### src/rtl/floor_call_panel.sv
// Floor call registrar: synchronises and debounces four floor buttons, latches pending calls,
// clears them on door-open service and publishes lamps, served pulses and a nearest-call hint.
module floor_call_panel #(
   parameter int DEBOUNCE_CYCLES = 4
) (
   input  logic       clk,
   input  logic       rst,
   input  logic [3:0] button_raw,
   input  logic [1:0] current_floor,
   input  logic       door_open,
   input  logic       overload,
   output logic [3:0] floor_request,
   output logic [3:0] call_lamp,
   output logic [3:0] served,
   output logic [1:0] next_target,
   output logic       target_valid
);

   localparam int CW = (DEBOUNCE_CYCLES > 1) ? $clog2(DEBOUNCE_CYCLES) : 1;
   localparam logic [CW-1:0] CNT_MAX = CW'(DEBOUNCE_CYCLES - 1);

   logic [3:0]    sync1_r, sync2_r;
   logic [3:0]    db_r, db_prev_r;
   logic [CW-1:0] cnt_r [4];
   logic [3:0]    pending_r, lamp_r, served_r;
   logic [1:0]    next_target_r;
   logic          target_valid_r;

   logic [3:0]    press_s, clear_s, pending_next_s, served_next_s;
   logic          svc_s;
   logic [1:0]    dist_s [4];
   logic [1:0]    best_s, best_dist_s;
   logic          found_s;

   // Synchroniser, debounce counters and the debounced level history
   always_ff @(posedge clk) begin
      if (rst) begin
         sync1_r   <= 4'b0000;
         sync2_r   <= 4'b0000;
         db_r      <= 4'b0000;
         db_prev_r <= 4'b0000;
         for (int i = 0; i < 4; i++) begin
            cnt_r[i] <= '0;
         end
      end else begin
         sync1_r   <= button_raw;
         sync2_r   <= sync1_r;
         db_prev_r <= db_r;
         for (int i = 0; i < 4; i++) begin
            if (sync2_r[i] == db_r[i]) begin
               cnt_r[i] <= '0;
            end else if (cnt_r[i] == CNT_MAX) begin
               db_r[i]  <= ~db_r[i];
               cnt_r[i] <= '0;
            end else begin
               cnt_r[i] <= cnt_r[i] + CW'(1);
            end
         end
      end
   end

   // Call bookkeeping: a clear at the serviced floor beats a press on the same floor
   always_comb begin
      press_s = db_r & ~db_prev_r;
      svc_s   = door_open & ~overload;
      clear_s = 4'b0000;
      for (int i = 0; i < 4; i++) begin
         clear_s[i] = svc_s & (current_floor == 2'(i));
      end
      pending_next_s = (pending_r | press_s) & ~clear_s;
      served_next_s  = clear_s & (pending_r | press_s);
   end

   // Nearest pending floor; scanning upward with <= lets the higher floor win ties
   always_comb begin
      best_s      = 2'd0;
      best_dist_s = 2'd3;
      found_s     = 1'b0;
      for (int i = 0; i < 4; i++) begin
         dist_s[i] = (2'(i) >= current_floor) ? (2'(i) - current_floor)
                                              : (current_floor - 2'(i));
         best_s      = (pending_r[i] && (!found_s || dist_s[i] <= best_dist_s)) ? 2'(i) : best_s;
         best_dist_s = (pending_r[i] && (!found_s || dist_s[i] <= best_dist_s)) ? dist_s[i] : best_dist_s;
         found_s     = found_s | pending_r[i];
      end
   end

   // Registered call state, lamps, served pulses and hint
   always_ff @(posedge clk) begin
      if (rst) begin
         pending_r      <= 4'b0000;
         lamp_r         <= 4'b0000;
         served_r       <= 4'b0000;
         next_target_r  <= 2'd0;
         target_valid_r <= 1'b0;
      end else begin
         pending_r      <= pending_next_s;
         lamp_r         <= pending_next_s;
         served_r       <= served_next_s;
         target_valid_r <= found_s;
         if (found_s) begin
            next_target_r <= best_s;
         end else begin
            next_target_r <= next_target_r;
         end
      end
   end

   assign floor_request = pending_r;
   assign call_lamp     = lamp_r;
   assign served        = served_r;
   assign next_target   = next_target_r;
   assign target_valid  = target_valid_r;

endmodule

### config.mk
export PLATFORM = asap7
export DESIGN_NAME = floor_call_panel
export DESIGN_NICKNAME = d
export VERILOG_FILES = /design/src/rtl/floor_call_panel.sv
export SDC_FILE = /design/constraint.sdc
export NUM_CORES = 1
export LEC_CHECK = 0
export CAP_MARGIN = 10
export CORE_MARGIN = 1
export CORE_UTILIZATION = 61
export CORNER = BC
export DETAILED_ROUTE_END_ITERATION = 12
export DONT_BUFFER_PORTS = 1
export PLACE_DENSITY = 0.76
export SETUP_SLACK_MARGIN = 40.0
export SYNTH_ARGS = -nofsm -noshare
export SYNTH_HDL_FRONTEND = slang
export SYNTH_SLANG_ARGS = --single-unit
export TNS_END_PERCENT = 30
### constraint.sdc
# times in ps, capacitances in fF
create_clock -name clk -period 152 [get_ports clk]
set_input_delay 30.4 -clock clk [delete_from_list [all_inputs] [get_ports clk]]
set_output_delay 30.4 -clock clk [all_outputs]
set_load 2 [all_outputs]
# After elaboration in Yosys (flattened, before gate mapping)
# Memories as Yosys holds them, arrays and structs flattened.
# Index checks and enable logic that the tools add are counted.
# W data, S select, Z words.
# word_totals
mem_count	1
inputBits	10
ramBits	8
word_cells	155
regBits	27
latch_bits	0
romBits	0
# mem_list
name	depth	word_bits	read_ports	rd_ports_with_merged_regs	write_ports	line	source
cnt_r	4	2	4	0	4	24	logic [CW-1:0] cnt_r [4];
# op_classes
n_bitwise	35
n_eq_ne	11
muxes	67
addsub	10
div_mod_pow	0
n_reduce_logical	14
multipliers	0
magnitude_cmp	6
shifts	0
# ops
op	count
$mux W1	47
$mux W2	20
$or A1 B1 Y1	15
$and A4 B4 Y4	3
$eq A2 B2 Y1 const B	6
$not A1 Y1	9
$add A2 B1 Y2 const B	4
$not A4 Y4	2
$reduce_and A2 Y1	4
$le A2 B2 Y1	3
$and A1 B1 Y1	5
$eq A1 B1 Y1	4
$ge A1 B2 Y1 const A	2
$or A4 B4 Y4	1
$sub A1 B2 Y2 const A	2
$sub A2 B2 Y2 const A	2
$logic_and A1 B1 Y1	3
$logic_not A1 Y1	3
$logic_or A1 B1 Y1	3
$eq A2 B1 Y1 const B	1
$ge A2 B2 Y1 const A	1
$logic_not A2 Y1	1
$sub A2 B1 Y2 const B	1
$sub A2 B2 Y2 const B	1

# Longest topological paths before layout
# Gate-level depths: netlist (run 1).
# depth
ltp_word	15
mapped_depth	4

# Worst setup path after synthesis (run 1)
# Ideal clock, no wire load.
# synth_path
path_kind	register to register
start	register, netlist name call_lamp[0]
end	register next_target_r[0], in the netlist next_target[0]
stages_incl_launch_ff	4
t_arrival_ps	108.4
slack_ps	28.4
path_buffers	0
synth_period_minus_slack_ps	123.6
cell_sequence	DFFHQNx1 > AND4x1 > AND2x2 > OA31x2
# synth_rtl
item	line	source
end signal, assigned	102	next_target_r <= best_s;
end signal, assigned	104	next_target_r <= next_target_r;
end, declared	26	logic [1:0] next_target_r;

==> impl_metrics.env, run 1 <==
export IMPL_outcome="finished, final reports clean"
export IMPL_io_buffers=0
export IMPL_setup_viol=0
export IMPL_layout_common_cells="DFFHQNx1 (35), INVx1 (17), AND3x1 (17)"
export IMPL_grt_pass1_vias=1125
export IMPL_postPlaceCellArea_sq_um=20.14
export IMPL_finalClockSkew_ps=2.524
export IMPL_powerDensity_nw_per_um2=24730
export IMPL_core_rowCount=20
export IMPL_leakagePower_nw=13.51
export IMPL_worstSkewPairLatency_ps=36
export IMPL_vias_per_cell=5.926
export IMPL_hold_ws_ps=1.806
export IMPL_area_growth_pct=10.95
export IMPL_numClockSinks=35
export IMPL_synth_seq_cells=35
export IMPL_n_fill_cell=167
export IMPL_yosys_area_top_type="DFFHQNx1"
export IMPL_drcViolationCount=0
export IMPL_cp_end_kind="output pin"
export IMPL_max_stage_delay_ps=43
export IMPL_synthTopCellsByArea="DFFHQNx1 (53%), AND3x1 (7.7%), XOR2x2 (6.6%)"
export IMPL_worst_r2r_startpoint="call_lamp[2]"
export IMPL_vias=1114
export IMPL_final_cell_area_sq_um=21.56
export IMPL_start_util_pct=64.09
export IMPL_synth_area_sq_um=19.44
export IMPL_crit_path_cell_trace="INVx2 -> BUFx6f"
export IMPL_fin_crit_sh_pct=92.01
export IMPL_grt_first_pass_wirelength_um=473
export IMPL_cp_arrival_ps=109
export IMPL_path_clk_slew_ps=21
export IMPL_yosys_area_top_type_share_pct=52.51
export IMPL_layout_commonest_cell="DFFHQNx1"
export IMPL_first_iter_violations=10
export IMPL_peakVddDrop_uv=14560
export IMPL_hold_viol=0
export IMPL_yosysWarnings=1
export IMPL_gp_congestion=0.4654
export IMPL_grt_max_degree=27
export IMPL_die_area_sq_um=58.43
export IMPL_drtPass1Iterations=2
export IMPL_avgSynthCellArea_sq_um=0.1429
export IMPL_syn_nets=146
export IMPL_critPathLaunchType="flip-flop"
export IMPL_nets=159
export IMPL_htreeDepth=2
export IMPL_num_io_pins=25
export IMPL_grt_remaining_overflow=0
export IMPL_setup_tns_ps=0
export IMPL_core_sq_um=30.33
export IMPL_tightest_slew_ps=44.74
export IMPL_max_slew_margin_pct=86.02
export IMPL_die_x_um=7.644
export IMPL_cts_buffers=5
export IMPL_track_usage_pct=6.470
export IMPL_drive_gt1_share_pct=33.78
export IMPL_diodes=0
export IMPL_required_ps=122
export IMPL_hold_path_startpoint="door_open"
export IMPL_crit_fanout=4
export IMPL_ant_nets=0
export IMPL_clockBufferDepth=2
export IMPL_hp_class="primary input to flip-flop"
export IMPL_syn_inst=136
export IMPL_post_route_min_period_ps=139.9
export IMPL_startpoint="call_lamp[1]"
export IMPL_fmax_mhz=7150
export IMPL_crit_type="flip-flop to output pin"
export IMPL_finalWirelength_um=275
export IMPL_crit_slowest_cell="DFFHQNx1"
export IMPL_drv_cap=0
export IMPL_dp_hpwl_um=201.6
export IMPL_wl_per_cell_um=1.463
export IMPL_synth_seq_area_share_pct=52.51
export IMPL_cts_tree="done"
export IMPL_final_max_slew_viol_count=0
export IMPL_cts_root_buffer="BUFx2"
export IMPL_die_h_um=7.644
export IMPL_rsz0062_at_grt="true"
export IMPL_ys_types=20
## flip-flops by register name, indices dropped and copies added, names as in the netlist
name          count
target_valid      1
call_lamp         4
sync1_r           4
cnt_r             8
next_target       2
db_r              4
sync2_r           4
served            4
db_prev_r         4
## through the flow
| stage | power, mW | worst slack [ps] | util (%) | instances |
|---|---|---|---|---|
| CTS | 0.5363 | 10.71 | 71.11 | 188 |
| global route | 0.5463 | 7.538 | 71.11 | 188 |
| global placement | 0.3854 | 29.61 | 66.39 | 171 |
| finish | 0.5333 | 12.14 | 71.11 | 188 |
| detailed placement | 0.3859 | 27.76 | 66.39 | 171 |
| floorplan | 0.3908 | 31.04 | - | 136 |
## routing by layer
metal,vias to the layer above,GRT usage (%),routed length [um]
M6,0,0,0
M7,-,0,0
M5,0,2.958,8
M1,461,-,-
M2,572,12.04,101
M4,14,3.675,30
M3,67,13.16,135
## area by class of cell
class / count / area, sq um / share of cell area (%)
tap: 40 / 1.166 / 5.409
inverter: 20 / 0.9331 / 4.327
clock buffer: 6 / 0.4374 / 2.028
timing repair buffer: 14 / 1.225 / 5.680
multi-input combinational: 73 / 7.596 / 35.23
sequential: 35 / 10.21 / 47.33
## cell usage after synthesis
cell,instances
NAND2x1,4
BUFx3,2
AND4x2,2
BUFx6f,1
XOR2x2,8
BUFx2,4
OA31x2,2
INVx1,19
AND3x1,17
OA211x2,5
OA21x2,4
OR4x1,4
AND2x2,6
AO21x1,4
OR3x1,1
AND4x1,3
INVx3,1
DFFHQNx1,35
BUFx4f,1
NOR2x1,13
## path summary, 6_finish.rpt
kind / to / slack, ps / cells after the start
hold / removal: served[1] / 2 / 2
hold reg to reg: sync2_r[2] / 31 / 1
setup reg to reg: next_target[0] / 21 / 4
setup / recovery: floor_request[1] / 12 / 2
## cells by family after synthesis
family	synth area share, %
flip-flops	52.51
buffers and inverters	8.402
AND/OR/NAND/NOR	23.33
AO/OA/AOI/OAI	9.152
XOR/XNOR	6.602
## power by group
group | leakage (nW) | internal, mW | switching (mW)
Sequential | 5.74 | 0.349 | 0.00359
Clock | 0.261 | 0.0530 | 0.102
Combinational | 7.50 | 0.0131 | 0.0129
## worst max-delay path: cells and delay by family (launching register included)
family / cells / cell delay, ps
flops: 1 / 43
buf+inv: 2 / 30
## what timing repair did
action | CTS | global route
endpoints found under the setup margin | 18 | 19
resized for setup | 4 | 0
setup buffers | 3 | 0
hold buffers | 8 | 0
gates cloned | 0 | 0
hold endpoints to repair | 15 | 0
Power figures use the tool's default switching activity.
==> run 2, diff against run 1 <==
PLACE_DENSITY = unset   (was 0.76)
PLACE_DENSITY_LB_ADDON = 0.25   (was unset)
==> impl_metrics.env, run 2 (synthesis gave the netlist of run 1 again) <==
export IMPL_outcome="finished, final reports clean"
export IMPL_worst_r2r_startpoint="call_lamp[2]"
export IMPL_grt_max_degree=27
export IMPL_hold_viol=0
export IMPL_powerDensity_nw_per_um2=25730
export IMPL_cts_root_buffer="BUFx2"
export IMPL_cp_end_kind="output pin"
export IMPL_drtPass1Iterations=2
export IMPL_startpoint="call_lamp[0]"
export IMPL_num_io_pins=25
export IMPL_tightest_slew_ps=44.11
export IMPL_crit_fanout=2
export IMPL_finalWirelength_um=300
export IMPL_rsz0062_at_grt="true"
export IMPL_core_sq_um=30.33
export IMPL_dp_hpwl_um=195.3
export IMPL_setup_tns_ps=0
export IMPL_fin_crit_sh_pct=92.12
export IMPL_vias=1170
export IMPL_nets=168
export IMPL_crit_type="flip-flop to output pin"
export IMPL_crit_path_cell_trace="INVx1 -> BUFx3"
export IMPL_final_max_slew_viol_count=0
export IMPL_die_x_um=7.644
export IMPL_die_h_um=7.644
export IMPL_gp_congestion=0.4698
export IMPL_drive_gt1_share_pct=38.36
export IMPL_vias_per_cell=5.879
export IMPL_die_area_sq_um=58.43
export IMPL_numClockSinks=35
export IMPL_total_power_mw=0.5788
export IMPL_hp_class="primary input to flip-flop"
export IMPL_max_slew_margin_pct=86.21
export IMPL_first_iter_violations=13
export IMPL_diodes=0
export IMPL_worstSkewPairLatency_ps=38
export IMPL_fmax_mhz=7142
export IMPL_wl_per_cell_um=1.508
export IMPL_layout_commonest_cell="DFFHQNx1"
export IMPL_m3_usage_pct=13.00
export IMPL_use_m4_pct=3.816
export IMPL_cts_buffers=5
export IMPL_core_rowCount=20
export IMPL_drv_cap=0
export IMPL_route_m4_wl_um=35
export IMPL_wl_m2_um=102
export IMPL_crit_slowest_cell="DFFHQNx1"
export IMPL_max_stage_delay_ps=41
export IMPL_top_register="cnt_r"
export IMPL_cp_arrival_ps=110
export IMPL_clockBufferDepth=2
export IMPL_grt_busiest_layer="M3"
export IMPL_dr_wl_m3_um=148
export IMPL_setup_viol=0
export IMPL_path_clk_slew_ps=22
export IMPL_grt_remaining_overflow=0
export IMPL_track_usage_pct=6.565
export IMPL_peakVddDrop_uv=12310
export IMPL_start_util_pct=64.09
export IMPL_required_ps=122
export IMPL_grt_pass1_vias=1068
export IMPL_critPathLaunchType="flip-flop"
export IMPL_ant_nets=0
export IMPL_htreeDepth=2
export IMPL_layout_common_cells="DFFHQNx1 (35), BUFx2 (20), INVx1 (17), AND3x1 (17), NOR2x1 (13)"
export IMPL_io_buffers=0
export IMPL_area_growth_pct=15.75
export IMPL_use_m2_pct=12.14
export IMPL_finalClockSkew_ps=3.087
export IMPL_drcViolationCount=0
export IMPL_hold_path_startpoint="current_floor[1]"
export IMPL_post_route_min_period_ps=140.0
export IMPL_cts_tree="done"
export IMPL_grt_first_pass_wirelength_um=475
export IMPL_largest_reg_flops=8
export IMPL_leakagePower_nw=14.25
[run 2: changes by cell type in the layout (fill, tap and decap cells not counted)]
cell	before	now
BUFx4f	0	2
BUFx2	14	20
BUFx3	4	7
[run 2: stage by stage]
stage / instance area (sq um) / setup slack (ps) / utilization [%] / cells / hold slack, ps
5_1_grt: 22.50 / 7.685 / 74.18 / 199 / -0.5060
4_1_cts: 21.97 / 11.37 / 72.45 / 192 / 0.2863
3_3_place_gp: 20.14 / 29.67 / 66.39 / 171 / 26.57
6_report: 22.50 / 11.98 / 74.18 / 199 / 1.869
3_5_place_dp: 20.14 / 26.99 / 66.39 / 171 / 26.89
2_1_floorplan: 19.44 / 31.04 / - / 136 / 32.55
[run 2: report_power, final]
| group | internal [mW] | switching (mW) | total [mW] |
|---|---|---|---|
| clock network | 0.0841 | 0.112 | 0.196 |
| logic | 0.0157 | 0.0143 | 0.0301 |
| registers | 0.349 | 0.00353 | 0.352 |
[run 2: cell type report]
class	instances	area (sq um)
sequential	35	10.21
fill	156	7.829
multi-input combinational	73	7.596
timing repair buffer	23	1.925
tap	40	1.166
inverter	20	0.9331
clock buffer	8	0.6707
[run 2: what timing repair did]
item,in CTS,in global routing
endpoints found under the setup margin,17,17
setup buffers,5,1
gates resized for setup,5,0
hold endpoints to repair,15,7
hold buffers,8,6
[run 2: path summary, 6_finish.rpt]
path                          to  slack, ps  depth (start not counted)
setup / recovery    call_lamp[0]         12                          2
hold / removal         served[3]          2                          2
setup reg to reg  next_target[0]         19                          4
hold reg to reg       sync2_r[2]         31                          1
[run 2: worst max-delay path: cells and delay by family, from the launching register on]
kind,cells,cell delay (ps)
buffers and inverters,2,31
DFF,1,41
[run 2: per-layer routing]
metal | share of wire [%] | vias to the layer above
M1 | - | 481
M2 | 34 | 603
M3 | 49 | 68
M4 | 12 | 18
M5 | 4.7 | 0
M6 | 0 | 0
M7 | 0 | -
==> run 3, diff against run 2 <==
BUFFER_PORTS_ARGS = -buffer_cell BUFx2_ASAP7_75t_R   (was unset)
CORE_UTILIZATION = 55   (was 61)
DONT_BUFFER_PORTS = unset   (was 1)
HOLD_SLACK_MARGIN = 2.0   (was unset)
SETUP_SLACK_MARGIN = 30.0   (was 40.0)
==> impl_metrics.env, run 3 (synthesis gave the netlist of run 1 again) <==
export IMPL_rsz0062_at_grt="true"
export IMPL_io_buffers=24
export IMPL_startpoint="call_lamp[1]"
export IMPL_fmax_mhz=7172
export IMPL_r2r_slack_ps=16
export IMPL_drv_cap=0
export IMPL_worstReg2RegEnd="next_target[1]"
export IMPL_dp_hpwl_um=198.7
export IMPL_layout_commonest_cell="DFFHQNx1"
export IMPL_post_route_min_period_ps=139.4
export IMPL_crit_type="flip-flop to output pin"
export IMPL_n_fill_cell=160
export IMPL_final_util_pct=70.55
export IMPL_numClockSinks=35
export IMPL_die_h_um=7.944
export IMPL_setup_viol=0
export IMPL_top_register="cnt_r"
export IMPL_wl_per_cell_um=1.315
export IMPL_first_iter_violations=14
export IMPL_powerDensity_nw_per_um2=26000
export IMPL_finalClockSkew_ps=2.806
export IMPL_drive_gt1_share_pct=43.86
export IMPL_core_sq_um=33.37
export IMPL_largest_reg_flops=8
export IMPL_hold_viol=0
export IMPL_leakagePower_nw=15.29
export IMPL_setup_tns_ps=0
export IMPL_drtPass1Iterations=2
export IMPL_outcome="finished, final reports clean"
export IMPL_area_growth_pct=21.16
export IMPL_critPathLaunchType="flip-flop"
export IMPL_ant_nets=0
export IMPL_cp_top_family="flip-flops"
export IMPL_grt_remaining_overflow=0
export IMPL_peakVddDrop_uv=17200
export IMPL_track_usage_pct=6.153
export IMPL_reg2reg_depth=4
export IMPL_clockBufferDepth=2
export IMPL_worstSkewPairLatency_ps=38
export IMPL_crit_fanout=4
export IMPL_tightest_slew_ps=44.76
export IMPL_cp_end_kind="output pin"
export IMPL_final_max_slew_viol_count=0
export IMPL_cp_arrival_ps=109
export IMPL_gp_congestion=0.4624
export IMPL_hp_class="primary input to flip-flop"
export IMPL_vias=1195
export IMPL_grt_max_degree=27
export IMPL_grt_first_pass_wirelength_um=467
export IMPL_num_io_pins=25
export IMPL_htreeDepth=2
export IMPL_cp_depth=2
export IMPL_die_area_sq_um=63.11
export IMPL_drcViolationCount=0
export IMPL_path_clk_slew_ps=24
export IMPL_nets=180
export IMPL_crit_slowest_cell="DFFHQNx1"
export IMPL_cts_root_buffer="BUFx2"
export IMPL_vias_per_cell=5.610
export IMPL_max_stage_delay_ps=43
export IMPL_core_rowCount=21
export IMPL_layout_common_cells="DFFHQNx1 (35), BUFx2 (25), AND3x1 (17)"
export IMPL_die_x_um=7.944
export IMPL_endpoint="floor_request[1]"
export IMPL_cts_buffers=5
export IMPL_cp_num_buf_inv=2
export IMPL_finalWirelength_um=280
export IMPL_grt_pass1_vias=1149
export IMPL_max_slew_margin_pct=86.01
export IMPL_cts_tree="done"
export IMPL_crit_path_cell_trace="INVx2 -> BUFx3"
export IMPL_start_util_pct=58.23
export IMPL_worst_r2r_startpoint="call_lamp[2]"
export IMPL_fin_crit_sh_pct=91.73
export IMPL_required_ps=122
export IMPL_diodes=0
run 3: final cells by class:
| class | count | area [sq um] | area share (%) |
|---|---|---|---|
| inverter | 20 | 0.9623 | 4.087 |
| clock buffer | 7 | 0.7144 | 3.034 |
| clock inverter | 1 | 0.07290 | 0.3096 |
| multi-input combinational | 73 | 7.596 | 32.26 |
| sequential | 35 | 10.21 | 43.34 |
| timing repair buffer | 35 | 2.770 | 11.76 |
| tap | 42 | 1.225 | 5.201 |
run 3: how the worst min path moves through the flow:
| stage | from | endpoint | slack, ps | cells after the start |
|---|---|---|---|---|
| 2_1_floorplan | button_raw[0] | sync1_r[0] | 33 | 1 |
| 3_3_place_gp | sync1_r[2] | sync2_r[2] | 33 | 1 |
| 3_5_place_dp | sync1_r[2] | sync2_r[2] | 33 | 1 |
| 4_1_cts | button_raw[3] | sync1_r[3] | 13 | 3 |
| 5_1_grt | button_raw[3] | sync1_r[3] | 11 | 3 |
| 6_report | button_raw[3] | sync1_r[3] | 13 | 3 |
run 3: worst register-to-register path: cells and delay by family (launching register included):
kind                   cells  stage delay, ps
flip-flops                 1              45
AND/OR/NAND/NOR            2              49
AO/OA/AOI/OAI              1              19
buffers and inverters      1              18
run 3: through the flow:
step | hold WS, ps | total power [mW] | setup WS, ps | instances | cell area (sq um)
after floorplan | 32.55 | 0.3908 | 29.11 | 136 | 19.44
after global placement | 32.91 | 0.3968 | 27.62 | 195 | 21.77
after detailed placement | 33.27 | 0.3973 | 25.80 | 195 | 21.77
after CTS | 12.51 | 0.6157 | 11.49 | 212 | 23.42
after global routing | 10.53 | 0.6288 | 7.270 | 213 | 23.55
final | 13.42 | 0.6122 | 12.57 | 213 | 23.55
run 3: repair_timing:
action,4_1_cts,5_1_grt
setup endpoints to repair,16,17
setup buffers,5,1
hold endpoints to repair,4,0
gates resized for setup,9,3
hold buffers,4,0
gates cloned,0,0
pin swaps,0,0
run 3: power by group:
part,switching [mW],total (mW),internal [mW]
sequential,0.00357,0.352,0.349
clock,0.119,0.227,0.108
combinational,0.0173,0.0334,0.0162
run 3: layer usage:
| layer | routed length, um | share of wire, % | track usage [%] |
|---|---|---|---|
| M7 | 0 | 0 | 0 |
| M6 | 0 | 0 | 0 |
| M5 | 14 | 5.0 | 3.116 |
| M4 | 28 | 10 | 3.825 |
| M3 | 130 | 46 | 12.13 |
| M2 | 106 | 38 | 11.33 |
